<file path="src/rtl/nni_pkg.sv">
`default_nettype none
// ==========================================================================
// nni_pkg: cell constants and transmit FSM state shared by NNI TX/RX. Rev 1.0
// ==========================================================================
package nni_pkg;
    localparam int         CELL_BYTES = 53;
    localparam int         CELL_W     = 424;
    localparam int         HDR_BYTES  = 4;
    localparam logic [7:0] HEC_POLY   = 8'h07;
    localparam logic [7:0] HEC_COSET  = 8'h55;

    typedef enum logic [1:0] {
        ST_IDLE  = 2'd0,
        ST_FETCH = 2'd1,
        ST_LOAD  = 2'd2,
        ST_SEND  = 2'd3
    } tx_state_t;
endpackage
`default_nettype wire

</file>
<file path="src/rtl/hec_gen.sv">
`default_nettype none
// ==========================================================================
// hec_gen: combinational CRC-8 (0x07) header HEC with coset applied. Rev 1.0
// ==========================================================================
module hec_gen
    import nni_pkg::*;
(
    input  logic [8*HDR_BYTES-1:0] hdr,
    output logic [7:0]             hec
);

    logic [7:0] w_crc;

    always_comb begin
        w_crc = 8'h00;
        for (int i = 8*HDR_BYTES-1; i >= 0; i--) begin
            w_crc = {w_crc[6:0], 1'b0} ^ ((w_crc[7] ^ hdr[i]) ? HEC_POLY : 8'h00);
        end
        hec = w_crc ^ HEC_COSET;
    end

endmodule
`default_nettype wire

</file>
<file path="src/rtl/nni_tx_serializer.sv">
`default_nettype none
// ==========================================================================
// nni_tx_serializer: pops 53-byte cells and sends them MSB byte first. Rev 1.0
// ==========================================================================
module nni_tx_serializer
    import nni_pkg::*;
#(
    parameter int HEC_GEN = 1,
    parameter int CNT_W   = 16
) (
    input  logic              clk,
    input  logic              rst_n,
    input  logic              fifo_empty,
    output logic              fifo_rd_en,
    input  logic [CELL_W-1:0] fifo_data,
    output logic [7:0]        tx_data,
    output logic              tx_soc,
    output logic              tx_valid,
    input  logic              tx_ready,
    output logic              busy,
    output logic [CNT_W-1:0]  cell_cnt
);

    localparam logic [5:0] c_last_idx = 6'(CELL_BYTES - 1);

    tx_state_t         r_state;
    logic [CELL_W-1:0] r_cell;
    logic [5:0]        r_byte_idx;
    logic [CNT_W-1:0]  r_cell_cnt;
    logic              r_rd_en;
    logic              r_valid;
    logic              r_soc;
    logic              r_busy;
    logic [7:0]        w_hec;
    logic [CELL_W-1:0] w_cell_in;

    hec_gen u_hec_gen (
        .hdr (fifo_data[CELL_W-1 -: 8*HDR_BYTES]),
        .hec (w_hec)
    );

    always_comb begin
        w_cell_in = fifo_data;
        if (HEC_GEN != 0) begin
            w_cell_in[CELL_W-8*HDR_BYTES-1 -: 8] = w_hec;
        end
    end

    // The cell register shifts left on every accepted byte, so the current
    // byte is always the top byte and it drains to zero after byte 52.
    always_ff @(posedge clk or negedge rst_n) begin
        if (!rst_n) begin
            r_state    <= ST_IDLE;
            r_cell     <= '0;
            r_byte_idx <= '0;
            r_cell_cnt <= '0;
            r_rd_en    <= 1'b0;
            r_valid    <= 1'b0;
            r_soc      <= 1'b0;
            r_busy     <= 1'b0;
        end else begin
            case (r_state)
                ST_IDLE: begin
                    if (!fifo_empty) begin
                        r_state <= ST_FETCH;
                        r_rd_en <= 1'b1;
                        r_busy  <= 1'b1;
                    end
                end
                ST_FETCH: begin
                    r_rd_en <= 1'b0;
                    r_state <= ST_LOAD;
                end
                ST_LOAD: begin
                    r_cell     <= w_cell_in;
                    r_byte_idx <= '0;
                    r_valid    <= 1'b1;
                    r_soc      <= 1'b1;
                    r_state    <= ST_SEND;
                end
                ST_SEND: begin
                    if (tx_ready) begin
                        r_soc  <= 1'b0;
                        r_cell <= {r_cell[CELL_W-9:0], 8'h00};
                        if (r_byte_idx == c_last_idx) begin
                            r_cell_cnt <= r_cell_cnt + CNT_W'(1);
                            r_valid    <= 1'b0;
                            r_busy     <= 1'b0;
                            r_state    <= ST_IDLE;
                        end else begin
                            r_byte_idx <= r_byte_idx + 6'd1;
                        end
                    end
                end
                default: r_state <= ST_IDLE;
            endcase
        end
    end

    assign fifo_rd_en = r_rd_en;
    assign tx_data    = r_cell[CELL_W-1 -: 8];
    assign tx_soc     = r_soc;
    assign tx_valid   = r_valid;
    assign busy       = r_busy;
    assign cell_cnt   = r_cell_cnt;

endmodule
`default_nettype wire
</file>
<file path="config.mk">
export PLATFORM = asap7
export DESIGN_NAME = nni_tx_serializer
export DESIGN_NICKNAME = d
export VERILOG_FILES = /design/src/rtl/nni_pkg.sv /design/src/rtl/hec_gen.sv /design/src/rtl/nni_tx_serializer.sv
export SDC_FILE = /design/constraint.sdc
export NUM_CORES = 1
export LEC_CHECK = 0
export BUFFER_PORTS_ARGS = -buffer_cell BUFx2_ASAP7_75t_R
export CAP_MARGIN = 20
export CORE_MARGIN = 1
export CORE_UTILIZATION = 62
export CORNER = BC
export DETAILED_ROUTE_END_ITERATION = 10
export HOLD_SLACK_MARGIN = 8.0
export PLACE_DENSITY_LB_ADDON = 0.08
export SLEW_MARGIN = 20
export SYNTH_ARGS = -nofsm -noshare
export SYNTH_HDL_FRONTEND = slang
export SYNTH_SLANG_ARGS = --single-unit
export TNS_END_PERCENT = 10
</file>
<file path="constraint.sdc">
# times in ps, capacitances in fF
create_clock -name clk -period 780 [get_ports clk]
set_input_delay 78 -clock clk [delete_from_list [all_inputs] [get_ports clk]]
set_output_delay 78 -clock clk [all_outputs]
set_load 5 [all_outputs]
</file>
After elaboration in Yosys (flattened, before gate mapping)
Index checks and enable logic that the tools add are counted.

word-level totals
  flip-flop bits (word level) = 452
  output and inout port bits = 28
  logic and storage cells = 141

operators by class
  add/sub/neg operators = 2
  eq/ne operators = 8
  muxes and demuxes = 49
  bitwise logic cells = 63
  reductions and logical operators = 11

operators with widths
  cell                                            number
  case mux 424 bit (2 select lines)               1
  two-way mux 424 bit                             1
  XOR 8 bit                                       31
  two-way mux 3 bit                               32
  XOR 1 bit                                       30
  adder 16 x 1 -> 16 bit (second input constant)  1
  two-way mux 6 bit                               2
  case mux 6 bit (2 select lines)                 1
  AND reduction 3 bit                             4
  inequality test 2 bit (second input constant)   4
  case mux 1 bit (2 select lines)                 4
  case mux 2 bit (4 select lines)                 1
  adder 6 x 1 -> 6 bit (second input constant)    1
  == test 6 bit (second input constant)           1
  two-way mux 2 bit                               3
  nonzero test 2 bit                              3
  == test 2 bit (second input constant)           2
  two-way mux 1 bit                               4
  NOT 4 bit                                       1
  AND reduction 2 bit                             2
  AND reduction 4 bit                             1
  == test 2 x 1 -> 1 bit (second input constant)  1
  zero test 2 bit                                 1
  XOR 1 bit (first input constant)                1

Depth between registers and ports, before layout
Gate-level depths: netlist of run 1.

  depth in word-level cells = 95
  gate-level depth with buffers = 10

Modules after synthesis
A second synthesis of run 1 with hierarchy kept.

second synthesis, totals
  cell total of the unflattened synthesis = 2116
  area total of the unflattened synthesis = 346.800 sq um

by module, submodules not included
  module             instances  cells each  area an instance (sq um)  seq. area each (sq um)
  nni_tx_serializer  1          2031        332.745                   171.344
  hec_gen            1          85          14.055                    0.000

Worst setup path before layout of run 1
No wires, ideal clock.

  path kind = input-to-reg
  from = input port fifo_data[414]
  to = register r_cell[388]
  library setup time = 5.9 ps
  data arrival time = 301.0 ps
  data required time = 774.1 ps
  slack = 473.0 ps
  stages = 9
  buffers on the path = 0
  cells stage by stage = XOR2x2 > XNOR2x2 > XNOR2x2 > XNOR2x2 > XOR2x2 > XNOR2x2 > XOR2x2 > OR3x1 > OA211x2

between the ends
  longest elaborated chain between the ends = 33
  elaborated cells on any way between the ends = 45

ends and longest elaborated chain
  element                                    line                     source
  from (decl)                                nni_tx_serializer.sv:15  input logic [CELL_W-1:0] fifo_data,
  XOR 1 bit *                                hec_gen.sv:17            w_crc = {w_crc[6:0], 1'b0} ^ ((w_crc[7] ^ hdr[i]) ? HEC_POLY : 8'h00);
  two-way mux 3 bit *                        hec_gen.sv:17
  XOR 8 bit * (6 in series)                  hec_gen.sv:17
  XOR 1 bit or XOR 8 bit (tied branches)     hec_gen.sv:17
  two-way mux 3 bit (tied with other cells)  hec_gen.sv:17
  XOR 8 bit * (6 in series)                  hec_gen.sv:17
  XOR 1 bit or XOR 8 bit (tied branches)     hec_gen.sv:17
  two-way mux 3 bit (tied with other cells)  hec_gen.sv:17
  XOR 8 bit * (6 in series)                  hec_gen.sv:17
  XOR 1 bit or XOR 8 bit (tied branches)     hec_gen.sv:17
  two-way mux 3 bit (tied with other cells)  hec_gen.sv:17
  XOR 8 bit * (5 in series)                  hec_gen.sv:17
  NOT 4 bit (no source line) *               -
  case mux 424 bit (2 select lines) *        nni_tx_serializer.sv:62  case (r_state)
  to (signal assigned)                       nni_tx_serializer.sv:75  r_cell <= w_cell_in;
  to (signal assigned)                       nni_tx_serializer.sv:84  r_cell <= {r_cell[CELL_W-9:0], 8'h00};
  to (decl)                                  nni_tx_serializer.sv:27  logic [CELL_W-1:0] r_cell;

Every way passes the cells marked *; elsewhere a longest branch is shown, timed or not.
A chain may end at the register's enable or synchronous reset.

Worst setup path after layout of run 1
  from = register r_state[0]
  to = register r_cell[115]

between the ends
  longest elaborated chain between the ends = 3
  elaborated cells on any way between the ends = 6

ends and longest elaborated chain
  element                                                                       line                     source
  from (decl)                                                                   nni_tx_serializer.sv:26  tx_state_t r_state;
  from (signal assigned)                                                        nni_tx_serializer.sv:53  r_state <= ST_IDLE;
  from (signal assigned)                                                        nni_tx_serializer.sv:65  r_state <= ST_FETCH;
  from (signal assigned)                                                        nni_tx_serializer.sv:72  r_state <= ST_LOAD;
  == test 2 bit                                                                 nni_tx_serializer.sv:62
  inequality test 2 bit (no source line) or nonzero test 2 bit (tied branches)  -
  AND reduction 2 bit (no source line)                                          -

Parallel ways exist; a longest one is shown, timed or not.

==> results.yml, run 1 <==
synth:
  ys_seq_area_frac: 0.499
  synth_top_area_cell: "DFFASRHQNx1"
  synth_area_um2: 343
  yosys_warnings: 1
  syn_avg_cell_area_um2: 0.163
  synth-seq-cells: 452
  synth.area.top_cells: "DFFASRHQNx1 (50%), AOI21x1 (14%), OA211x2 (14%)"
  netlist_instances: 2108
  yosysUniqueCellTypes: 26
  synth_top_cell_area_share: 0.499
clock_network:
  cts_root_buffer: "BUFx8"
  cts_buffer_depth: 3
  htreeDepth: 1
  clk_pin_slew_ps: 16
  clk_latency_ps: 76
  ctsResizeCount: 0
  cts.sinks: 452
  cts_buffers: 24
  cts_tree: "built"
  cts_setup_buffers: 0
run_status:
  run_status: "finished, final reports clean"
timing:
  period_minus_slack_ps: 441
  fmax_mhz: 2270
  hold_viol_final: 0
  fin_tns_setup_ps: 0
  max_slew_margin: 0.00885
  finalClockSkew_ps: 8.66
  slew_viol_final: 0
  tightest_slew_ps: 317
  hold-worst-slack_ps: 18.6
  period_share: 0.565
  finalSetupViolations: 0
  rsz0062_at_grt: "no"
worst_setup_path:
  crit_top_cell: "BUFx24"
  worst-path-buf-inv: 4
  path_cells: "INVx1 > AO21x2 > BUFx24 > BUFx24 > BUFx24 > AOI21x1"
  path_delay_family: "buffers and inverters"
  critPathMaxStageDelay_ps: 82
  critPathLaunchType: "flop"
  cp_max_fo: 114
  end_kind: "flop"
  crit_slowest_cell: "DFFASRHQNx1"
  setup.worst_path.class: "flop to flop"
  cp.required_ps: 832
  worstPathArrival_ps: 493
floorplanning:
  dieWidth_um: 25.5
  rows: 86
  start_util: 0.629
  die-area_um2: 652
  die_h_um: 25.5
  io-pin-count: 456
  core-area_um2: 545
placed_design:
  io_buffer_count: 447
  routabilityCongestion: 0.597
  dp_hpwl_mm: 5.32
route:
  wl_per_cell_um: 2.44
  first_iter_violations: 868
  vias: 24000
  wl_mm: 7.45
  drc: 0
  routed_via_density: 7.88
  ant_nets: 0
  firstDrtPassIters: 4
flow_run:
  cap_viol_max_count: 0
global_route:
  globalRouteTotalUtil: 0.135
  overflow: 0
  grt_pass1_wl_mm: 11.5
  grt_max_degree: 215
  grt_pass1_vias: 22000
power_and_ir_drop:
  power_density_mw_per_mm2: 8860
  peakVddDrop_mv: 3.48
  p_leak_nw: 232
final_layout:
  diodes: 0
  drive_above_1_share: 0.361
  regArea_um2: 171
  fin_nets: 3288
  syn2layout_area_growth_pct: 17.2
  multi_input_area_um2: 155
  n_fill_cell: 2647
min_path:
  hold_path.class: "input port to flop"
[power breakdown]
part	total (mW)	switching (mW)	leakage [nW]	internal [mW]
Clock	0.666	0.299	10.1	0.367
Combinational	1.13	0.521	165	0.607
Sequential	1.77	0.301	57.0	1.47
[layer usage]
layer,track usage,vias to the layer above,part of all wire,wire (µm)
M3,0.265,1771,0.49,3660
M4,0.0416,303,0.14,1050
M2,0.323,13500,0.32,2390
M6,0,0,0,0
M7,0,-,0,0
M5,0.0377,0,0.047,350
M1,-,8468,-,-
[path summary, 6_finish.rpt]
path | from | end | slack (ps) | depth (start not counted)
max | r_state[0]$_DFFE_PN0P_ | r_cell[115]$_DFFE_PN0P_ | 339 | 6
min | fifo_data[5] | r_cell[5]$_DFFE_PN0P_ | 19 | 2
max reg2reg | r_state[0]$_DFFE_PN0P_ | r_cell[115]$_DFFE_PN0P_ | 339 | 6
min reg2reg | r_cell[389]$_DFFE_PN0P_ | r_cell[389]$_DFFE_PN0P_ | 38 | 1
max in group asynchronous | rst_n | r_cell[29]$_DFFE_PN0P_ | 546 | 6
min in group asynchronous | rst_n | r_cell[244]$_DFFE_PN0P_ | 24 | 3
[synth_stat cells]
cell         count
AND2x2           5
AND3x1           7
AND4x1           1
AO21x1          10
AO32x1           8
AOI21x1        415
BUFx2          199
BUFx3            1
DFFASRHQNx1    452
INVx1           43
INVx2            1
NAND2x1        416
NAND3x1          1
NOR2x1           4
NOR3x1           1
OA211x2        411
OA21x2           9
OAI21x1          9
OR2x2            3
OR3x1           10
OR4x1            7
OR5x1            1
TIEHIx1          1
XNOR2x1          3
XNOR2x2         78
XOR2x2          12
[per-stage QoR]
stage          total power, mW  instance area [µm²]  cells  setup slack (ps)  utilization
5_1_grt                   3.65                  402   3049               310        0.737
3_5_place_dp              2.90                  389   2997               386        0.713
2_1_floorplan             2.71                  363   2559               473            -
3_3_place_gp              2.88                  388   2995               391        0.712
4_1_cts                   3.55                  400   3041               381        0.733
6_report                  3.56                  402   3049               339        0.737
[layout by cell type (no fill, tap or decap), types with 8 or more instances in the layout]
cell,count
XNOR2x2,78
XOR2x2,12
OAI21x1,9
OA21x2,9
AOI21x1,415
AO21x1,9
BUFx6f,9
NAND2x1,416
INVx1,43
BUFx16f,29
BUFx2,452
AO32x1,8
OA211x2,411
BUFx8,11
OR3x1,10
TIEHIx1,452
DFFASRHQNx1,452
[flip-flops by register name (all words and copies together), names as in the netlist]
name        count
r_cell        424
fifo_rd_en      1
tx_valid        1
cell_cnt       16
busy            1
tx_soc          1
r_state         2
r_byte_idx      6
[cells by family (layout without fill, tap and decap cells)]
group                  count (synthesis)  in the layout  synth area share
AO/OA/AOI/OAI                        862            862             0.292
XOR/XNOR                              93             93            0.0436
buffers and inverters                244            562            0.0482
flip-flops                           452            452             0.499
other                                  1            452          0.000127
AND/OR/NAND/NOR                      456            456             0.117
[area by class of cell]
class                      count  area share
inverter                      44     0.00482
clock inverter                 2    0.000363
timing repair buffer         475      0.0953
sequential                   452       0.426
tap                          172      0.0125
clock buffer                  41      0.0255
tie                          452      0.0492
multi-input combinational   1411       0.386
[what timing repair did]
action                                 4_1_cts  5_1_grt
hold buffers                                 1        1
setup endpoints to repair                    0        0
endpoints found under the hold margin        5        1
(Power assumes the default switching activity.)
==> inputs of run 2 (changes only) <==
--- a/config.mk
+++ b/config.mk
@@ -8,7 +8,7 @@
 export BUFFER_PORTS_ARGS = -buffer_cell BUFx2_ASAP7_75t_R
 export CAP_MARGIN = 20
 export CORE_MARGIN = 1
-export CORE_UTILIZATION = 62
+export CORE_UTILIZATION = 58
 export CORNER = BC
 export DETAILED_ROUTE_END_ITERATION = 10
 export HOLD_SLACK_MARGIN = 8.0
==> constraint.sdc (replaced) <==
# times in ps, capacitances in fF
create_clock -name clk -period 415 [get_ports clk]
set_input_delay 41.5 -clock clk [delete_from_list [all_inputs] [get_ports clk]]
set_output_delay 41.5 -clock clk [all_outputs]
set_load 5 [all_outputs]
==> run 2 against run 1 <==
  * Flip-flop and latch count unchanged
  * Largest power group unchanged
  * Final cell count increased by 25%
  * Via count increased by 18%
  * Largest cell class unchanged
  * Register-to-register slack got worse by 260 ps
  * Critical path type unchanged
==> results.yml, run 2 (same netlist as run 1, synthesis figures left out) <==
floorplanning:
  io-pin-count: 456
  dieWidth_um: 26.3
  rows: 89
  core-area_um2: 583
  die_h_um: 26.3
  die-area_um2: 693
  start_util: 0.589
timing:
  rsz0062_at_grt: "no"
  finalSetupViolations: 0
  period_minus_slack_ps: 341
  slew_viol_final: 0
  period_share: 0.821
  fmax_mhz: 2930
  fin_tns_setup_ps: 0
  max_slew_margin: 0.228
  setup_slack_ps: 74.2
  finalClockSkew_ps: 9.94
  hold_viol_final: 0
  tightest_slew_ps: 247
worst_setup_path:
  critical_path.startpoint: "r_state[1]$_DFFE_PN0P_"
  critPathMaxStageDelay_ps: 66
  reg2reg_slack_ps: 74
  worstPathArrival_ps: 397
  crit_slowest_cell: "DFFASRHQNx1"
  worst-path-buf-inv: 0
  path_cells: "NOR2x1 > AND2x2 > NAND2x1 > OR5x1 > OR4x1 > OR3x1 > OR3x1 > XNOR2x2"
  critPathLaunchType: "flop"
  setup.worst_path.class: "flop to flop"
  cp_max_fo: 11
  end_kind: "flop"
  crit_top_cell: "OR3x1"
  path_delay_family: "simple AND/OR/NAND/NOR gates"
  cp.required_ps: 471
  r2r-start: "r_state[1]$_DFFE_PN0P_"
route:
  wl_per_cell_um: 2.33
  vias: 28300
  routed_via_density: 7.42
  firstDrtPassIters: 4
  wl_mm: 8.89
  wl_m3_mm: 4.64
  drc: 0
  first_iter_violations: 1109
  wl_m4_mm: 1.12
  m2_length_mm: 2.71
  ant_nets: 0
clock_network:
  clk_latency_ps: 77
  cts_tree: "built"
  cts.sinks: 452
  cts_root_buffer: "BUFx8"
  htreeDepth: 1
  cts_buffers: 24
  clk_pin_slew_ps: 17
  cts_buffer_depth: 3
global_route:
  busiest_layer: "M2"
  grt_use_m4: 0.0364
  globalRouteTotalUtil: 0.144
  m3_usage: 0.301
  grt_pass1_wl_mm: 13.2
  use_m2: 0.328
  overflow: 0
  grt_max_degree: 138
  grt_pass1_vias: 25400
power_and_ir_drop:
  comb_power_share: 0.335
  p_sw_mw: 2.23
  p_sw_frac: 0.328
  power.share.clock: 0.175
  peakVddDrop_mv: 6.50
  power_frac_seq: 0.490
  internal-power_mw: 4.57
  p_leak_nw: 264
  power_mw: 6.80
  power_density_mw_per_mm2: 14900
final_layout:
  fin_nets: 4050
  largest-register: "r_cell"
  diodes: 0
  largest_reg_flops: 424
  final_cell_mix: "BUFx2 (1195), DFFASRHQNx1 (452), TIEHIx1 (452)"
  n_fill_cell: 2377
  syn2layout_area_growth_pct: 32.9
  fin_area_um2: 456
  layout_commonest_cell: "BUFx2"
  drive_above_1_share: 0.495
min_path:
  hold_path.class: "input port to flop"
  hold_start: "fifo_data[153]"
placed_design:
  routabilityCongestion: 0.580
  placed_area_um2: 391
  io_buffer_count: 447
  dp_slack_ps: 84.8
  dp_hpwl_mm: 5.48
flow_run:
  cap_viol_max_count: 0
run_status:
  run_status: "finished, final reports clean"
## run 2: what timing repair did
item / CTS / global route
hold endpoints to repair: 478 / 118
setup buffers: 0 / 0
hold buffers: 615 / 132
setup endpoints to repair: 0 / 0
resized for setup: 0 / 0
## run 2: power groups by stage
| stage | clock network (mW) | logic, mW | registers, mW |
|---|---|---|---|
| final | 1.19 | 2.28 | 3.33 |
| after global routing | 1.24 | 2.37 | 3.36 |
| after CTS | 1.20 | 2.22 | 3.32 |
| after detailed placement | 0 | 2.09 | 3.36 |
| after global placement | 0 | 2.05 | 3.35 |
| after floorplan | 0 | 1.82 | 3.28 |
## run 2: cell type report
class | instances | area, µm² | share of cell area
Clock buffer | 30 | 8.25 | 0.0181
Inverter | 44 | 1.94 | 0.00425
Tap cell | 178 | 5.19 | 0.0114
Timing Repair Buffer | 1237 | 92.4 | 0.202
Multi-Input combinational cell | 1411 | 155 | 0.341
Tie cell | 452 | 19.8 | 0.0433
Clock inverter | 14 | 1.98 | 0.00435
Sequential cell | 452 | 171 | 0.376
## run 2: path summary, 6_finish.rpt
path	end	cells after the start
max reg2reg	cell_cnt[14]$_DFFE_PN0P_	8
min	r_cell[153]$_DFFE_PN0P_	5
max in group asynchronous	r_cell[124]$_DFFE_PN0P_	4
max	cell_cnt[14]$_DFFE_PN0P_	8
min in group asynchronous	r_cell[315]$_DFFE_PN0P_	4
min reg2reg	r_cell[390]$_DFFE_PN0P_	1
## run 2: worst reg2reg max path, stage delays in order (launching register included)
cell,delay (ps)
DFFASRHQNx1,66
NOR2x1,39
AND2x2,29
NAND2x1,14
OR5x1,48
OR4x1,38
OR3x1,40
OR3x1,28
XNOR2x2,21
## run 2: through the flow
step                hold slack [ps]  cells   util
finish                         10.4   3818  0.783
global route                   6.72   3818  0.783
CTS                           -3.88   3685  0.766
detailed placement             37.5   3026  0.671
global placement               37.5   3026  0.671
floorplan                      24.6   2559      -
## run 2: layer usage
metal	vias to the layer above	part of all wire
M1	9993	-
M7	-	0
M4	361	0.13
M2	15500	0.30
M5	0	0.048
M3	2459	0.52
M6	0	0
==> inputs of run 3 (changes only) <==
--- a/config.mk
+++ b/config.mk
@@ -5,6 +5,7 @@
 export SDC_FILE = /design/constraint.sdc
 export NUM_CORES = 1
 export LEC_CHECK = 0
+export ABC_AREA = 1
 export BUFFER_PORTS_ARGS = -buffer_cell BUFx2_ASAP7_75t_R
 export CAP_MARGIN = 20
 export CORE_MARGIN = 1
==> constraint.sdc (replaced) <==
# times in ps, capacitances in fF
create_clock -name clk -period 327 [get_ports clk]
set_input_delay 32.7 -clock clk [delete_from_list [all_inputs] [get_ports clk]]
set_output_delay 32.7 -clock clk [all_outputs]
set_load 5 [all_outputs]
==> run 3 against run 2 <==
  * Die area up 6.5%
  * Synthesized cell count is 26% higher
  * Clock power up 35%
  * Register-to-register slack got worse by 60 ps
==> results.yml, run 3 <==
worst_setup_path:
  r2r-start: "r_state[1]$_DFFE_PN0P_"
  critPathLaunchType: "flop"
  setup.worst_path.class: "flop to flop"
  worstPathArrival_ps: 369
  reg2reg_slack_ps: 14
  r2r-end: "r_cell[326]$_DFFE_PN0P_"
  cp.required_ps: 384
  reg2reg_depth: 9
  cp_max_fo: 76
  end_kind: "flop"
floorplanning:
  rows: 92
  die-area_um2: 738
  start_util: 0.589
  core-area_um2: 624
  io-pin-count: 456
  dieWidth_um: 27.2
  die_h_um: 27.2
min_path:
  worstHoldEndpoint: "r_cell[295]$_DFFE_PN0P_"
  min_path_cells: 5
  hold_start: "fifo_data[295]"
  hold_path.class: "input port to flop"
clock_network:
  clk_pin_slew_ps: 15
  cts_root_buffer: "BUFx8"
  cts_buffers: 25
  cts_buffer_depth: 3
  cts_tree: "built"
  htreeDepth: 1
  clk_latency_ps: 75
  cts.sinks: 452
route:
  dr.max_layer_used: "M7"
  m2_length_mm: 3.02
  first_iter_violations: 1105
  firstDrtPassIters: 4
  wl_m4_mm: 1.52
  wl_mm: 10.6
  wl_m3_mm: 5.55
  drc: 0
  vias: 33700
  routed_via_density: 6.89
  ant_nets: 0
  wl_per_cell_um: 2.18
final_layout:
  diodes: 0
  fin_nets: 5066
  fin_cells: 4887
  final_util: 0.831
  n_fill_cell: 2390
  layout_commonest_cell: "BUFx2"
  largest_reg_flops: 424
  drive_above_1_share: 0.396
  regArea_um2: 171
  multi_input_area_um2: 178
  final_cell_mix: "BUFx2 (1599), NOR2x1 (837), AO21x1 (827)"
  syn2layout_area_growth_pct: 41.1
  largest-register: "r_cell"
power_and_ir_drop:
  p_sw_mw: 5.76
  p_leak_nw: 243
  p_sw_frac: 0.414
  power_frac_seq: 0.309
  internal-power_mw: 8.17
  power.share.clock: 0.116
  peakVddDrop_mv: 11.1
  comb_power_share: 0.576
  power_density_mw_per_mm2: 26900
  power_mw: 13.9
placed_design:
  dp_slack_ps: -0.663
  routabilityCongestion: 0.573
  dp_hpwl_mm: 6.05
  placed_cells: 3690
  io_buffer_count: 447
global_route:
  globalRouteTotalUtil: 0.150
  grt_pass1_wl_mm: 14.6
  grt_pass1_vias: 28800
  overflow: 0
  grt_max_degree: 83
synth:
  yosys.cell_count.top_type: "NOR2x1"
  synth_top_flop_cell: "DFFASRHQNx1"
  synth_top_area_cell: "DFFASRHQNx1"
  syn_avg_cell_area_um2: 0.138
  synth-async-reset-ratio: 1.00
  synth.area.top_cells: "DFFASRHQNx1 (47%), NOR2x1 (20%), AO21x1 (20%)"
  synth-seq-cells: 452
  yosys-top-cells-count: "NOR2x1 (837), AO21x1 (827), DFFASRHQNx1 (452)"
  netlist_instances: 2660
  synth_top_cell_area_share: 0.466
  yosys_warnings: 1
  yosysUniqueCellTypes: 33
  synth_area_um2: 367
  ys_seq_area_frac: 0.466
run_status:
  run_status: "finished, final reports clean"
timing:
  fmax_mhz: 3200
  rsz0062_at_grt: "no"
  finalClockSkew_ps: 7.90
  setup_slack_ps: 14.4
  slew_viol_final: 0
  hold_viol_final: 0
  period_minus_slack_ps: 313
  period_share: 0.956
  max_slew_margin: 0.425
  finalSetupViolations: 0
  tightest_slew_ps: 184
flow_run:
  cap_viol_max_count: 0
==> run 3: cell types whose count changed after synthesis, sizes merged, moves of 7 or more <==
cell / previous run / this run
AND2: 5 / 18
AO21: 10 / 827
AO22: 0 / 8
AO32: 8 / 1
AOI21: 415 / 29
INV: 44 / 79
NAND2: 416 / 59
NOR2: 4 / 838
OA211: 411 / 13
OAI21: 9 / 41
OR3: 10 / 0
XNOR2: 81 / 10
XOR2: 12 / 57
==> run 3: stage by stage <==
step,area (µm²),setup TNS (ps),hold slack (ps)
global placement,424,0,40.6
CTS,489,0,-17.3
global route,518,0,6.96
detailed placement,424,-0.663,40.4
floorplan,387,0,15.8
finish,518,0,8.91
==> run 3: timing repair <==
item	in CTS	in global routing
hold endpoints to repair	507	181
hold buffers	750	400
setup buffers	0	2
endpoints found under the setup margin	0	1
==> run 3: worst max-delay path: stages (launching register included) <==
cell,delay [ps]
DFFASRHQNx1,63
NOR2x2,13
BUFx3,38
INVx3,13
BUFx6f,23
BUFx24,26
NOR2x1,20
AO21x1,16
BUFx2,14
AO21x1,13
==> run 3: area by class of cell <==
cell class / instances / area share
Tap cell: 231 / 0.0130
Inverter: 79 / 0.00689
Clock buffer: 38 / 0.0187
Tie cell: 452 / 0.0381
Timing Repair Buffer: 1694 / 0.247
Sequential cell: 452 / 0.331
Clock inverter: 7 / 0.00180
Multi-Input combinational cell: 1934 / 0.344
==> run 3: worst max path at each step <==
stage / start / endpoint / slack (ps) / cells past startpoint
2_1_floorplan: r_byte_idx[0]$_DFFE_PN0P_ / cell_cnt[11]$_DFFE_PN0P_ / 4 / 15
3_3_place_gp: fifo_data[423] / r_cell[391]$_DFFE_PN0P_ / 5 / 12
3_5_place_dp: fifo_data[423] / r_cell[391]$_DFFE_PN0P_ / -0.7 / 12
4_1_cts: r_byte_idx[1]$_DFFE_PN0P_ / cell_cnt[11]$_DFFE_PN0P_ / 8 / 15
5_1_grt: r_byte_idx[1]$_DFFE_PN0P_ / cell_cnt[11]$_DFFE_PN0P_ / 3 / 15
6_report: r_state[1]$_DFFE_PN0P_ / r_cell[326]$_DFFE_PN0P_ / 14 / 9
==> run 3: cell families (layout without fill, tap and decap cells) <==
| kind of cell | count (synthesis) | in the layout | share of synthesized area |
|---|---|---|---|
| AO/OA/AOI/OAI | 927 | 927 | 0.229 |
| XOR/XNOR | 67 | 67 | 0.0296 |
| buffers and inverters | 273 | 1818 | 0.0481 |
| flip-flops | 452 | 452 | 0.466 |
| other | 1 | 452 | 0.000119 |
| AND/OR/NAND/NOR | 940 | 940 | 0.226 |
==> run 3: metal layers <==
layer / global-route usage / vias up
M2: 0.336 / 17700
M5: 0.0401 / 10
M1: - / 12200
M6: 0 / 6
M7: 0 / -
M4: 0.0367 / 470
M3: 0.322 / 3282
==> run 3: power groups by stage <==
stage	clock, mW	combinational (mW)	sequential, mW
after floorplan	0	6.05	4.21
after global placement	0	6.65	4.28
after detailed placement	0	6.72	4.30
after CTS	1.61	7.52	4.26
after global routing	1.67	8.28	4.34
final	1.61	8.02	4.30
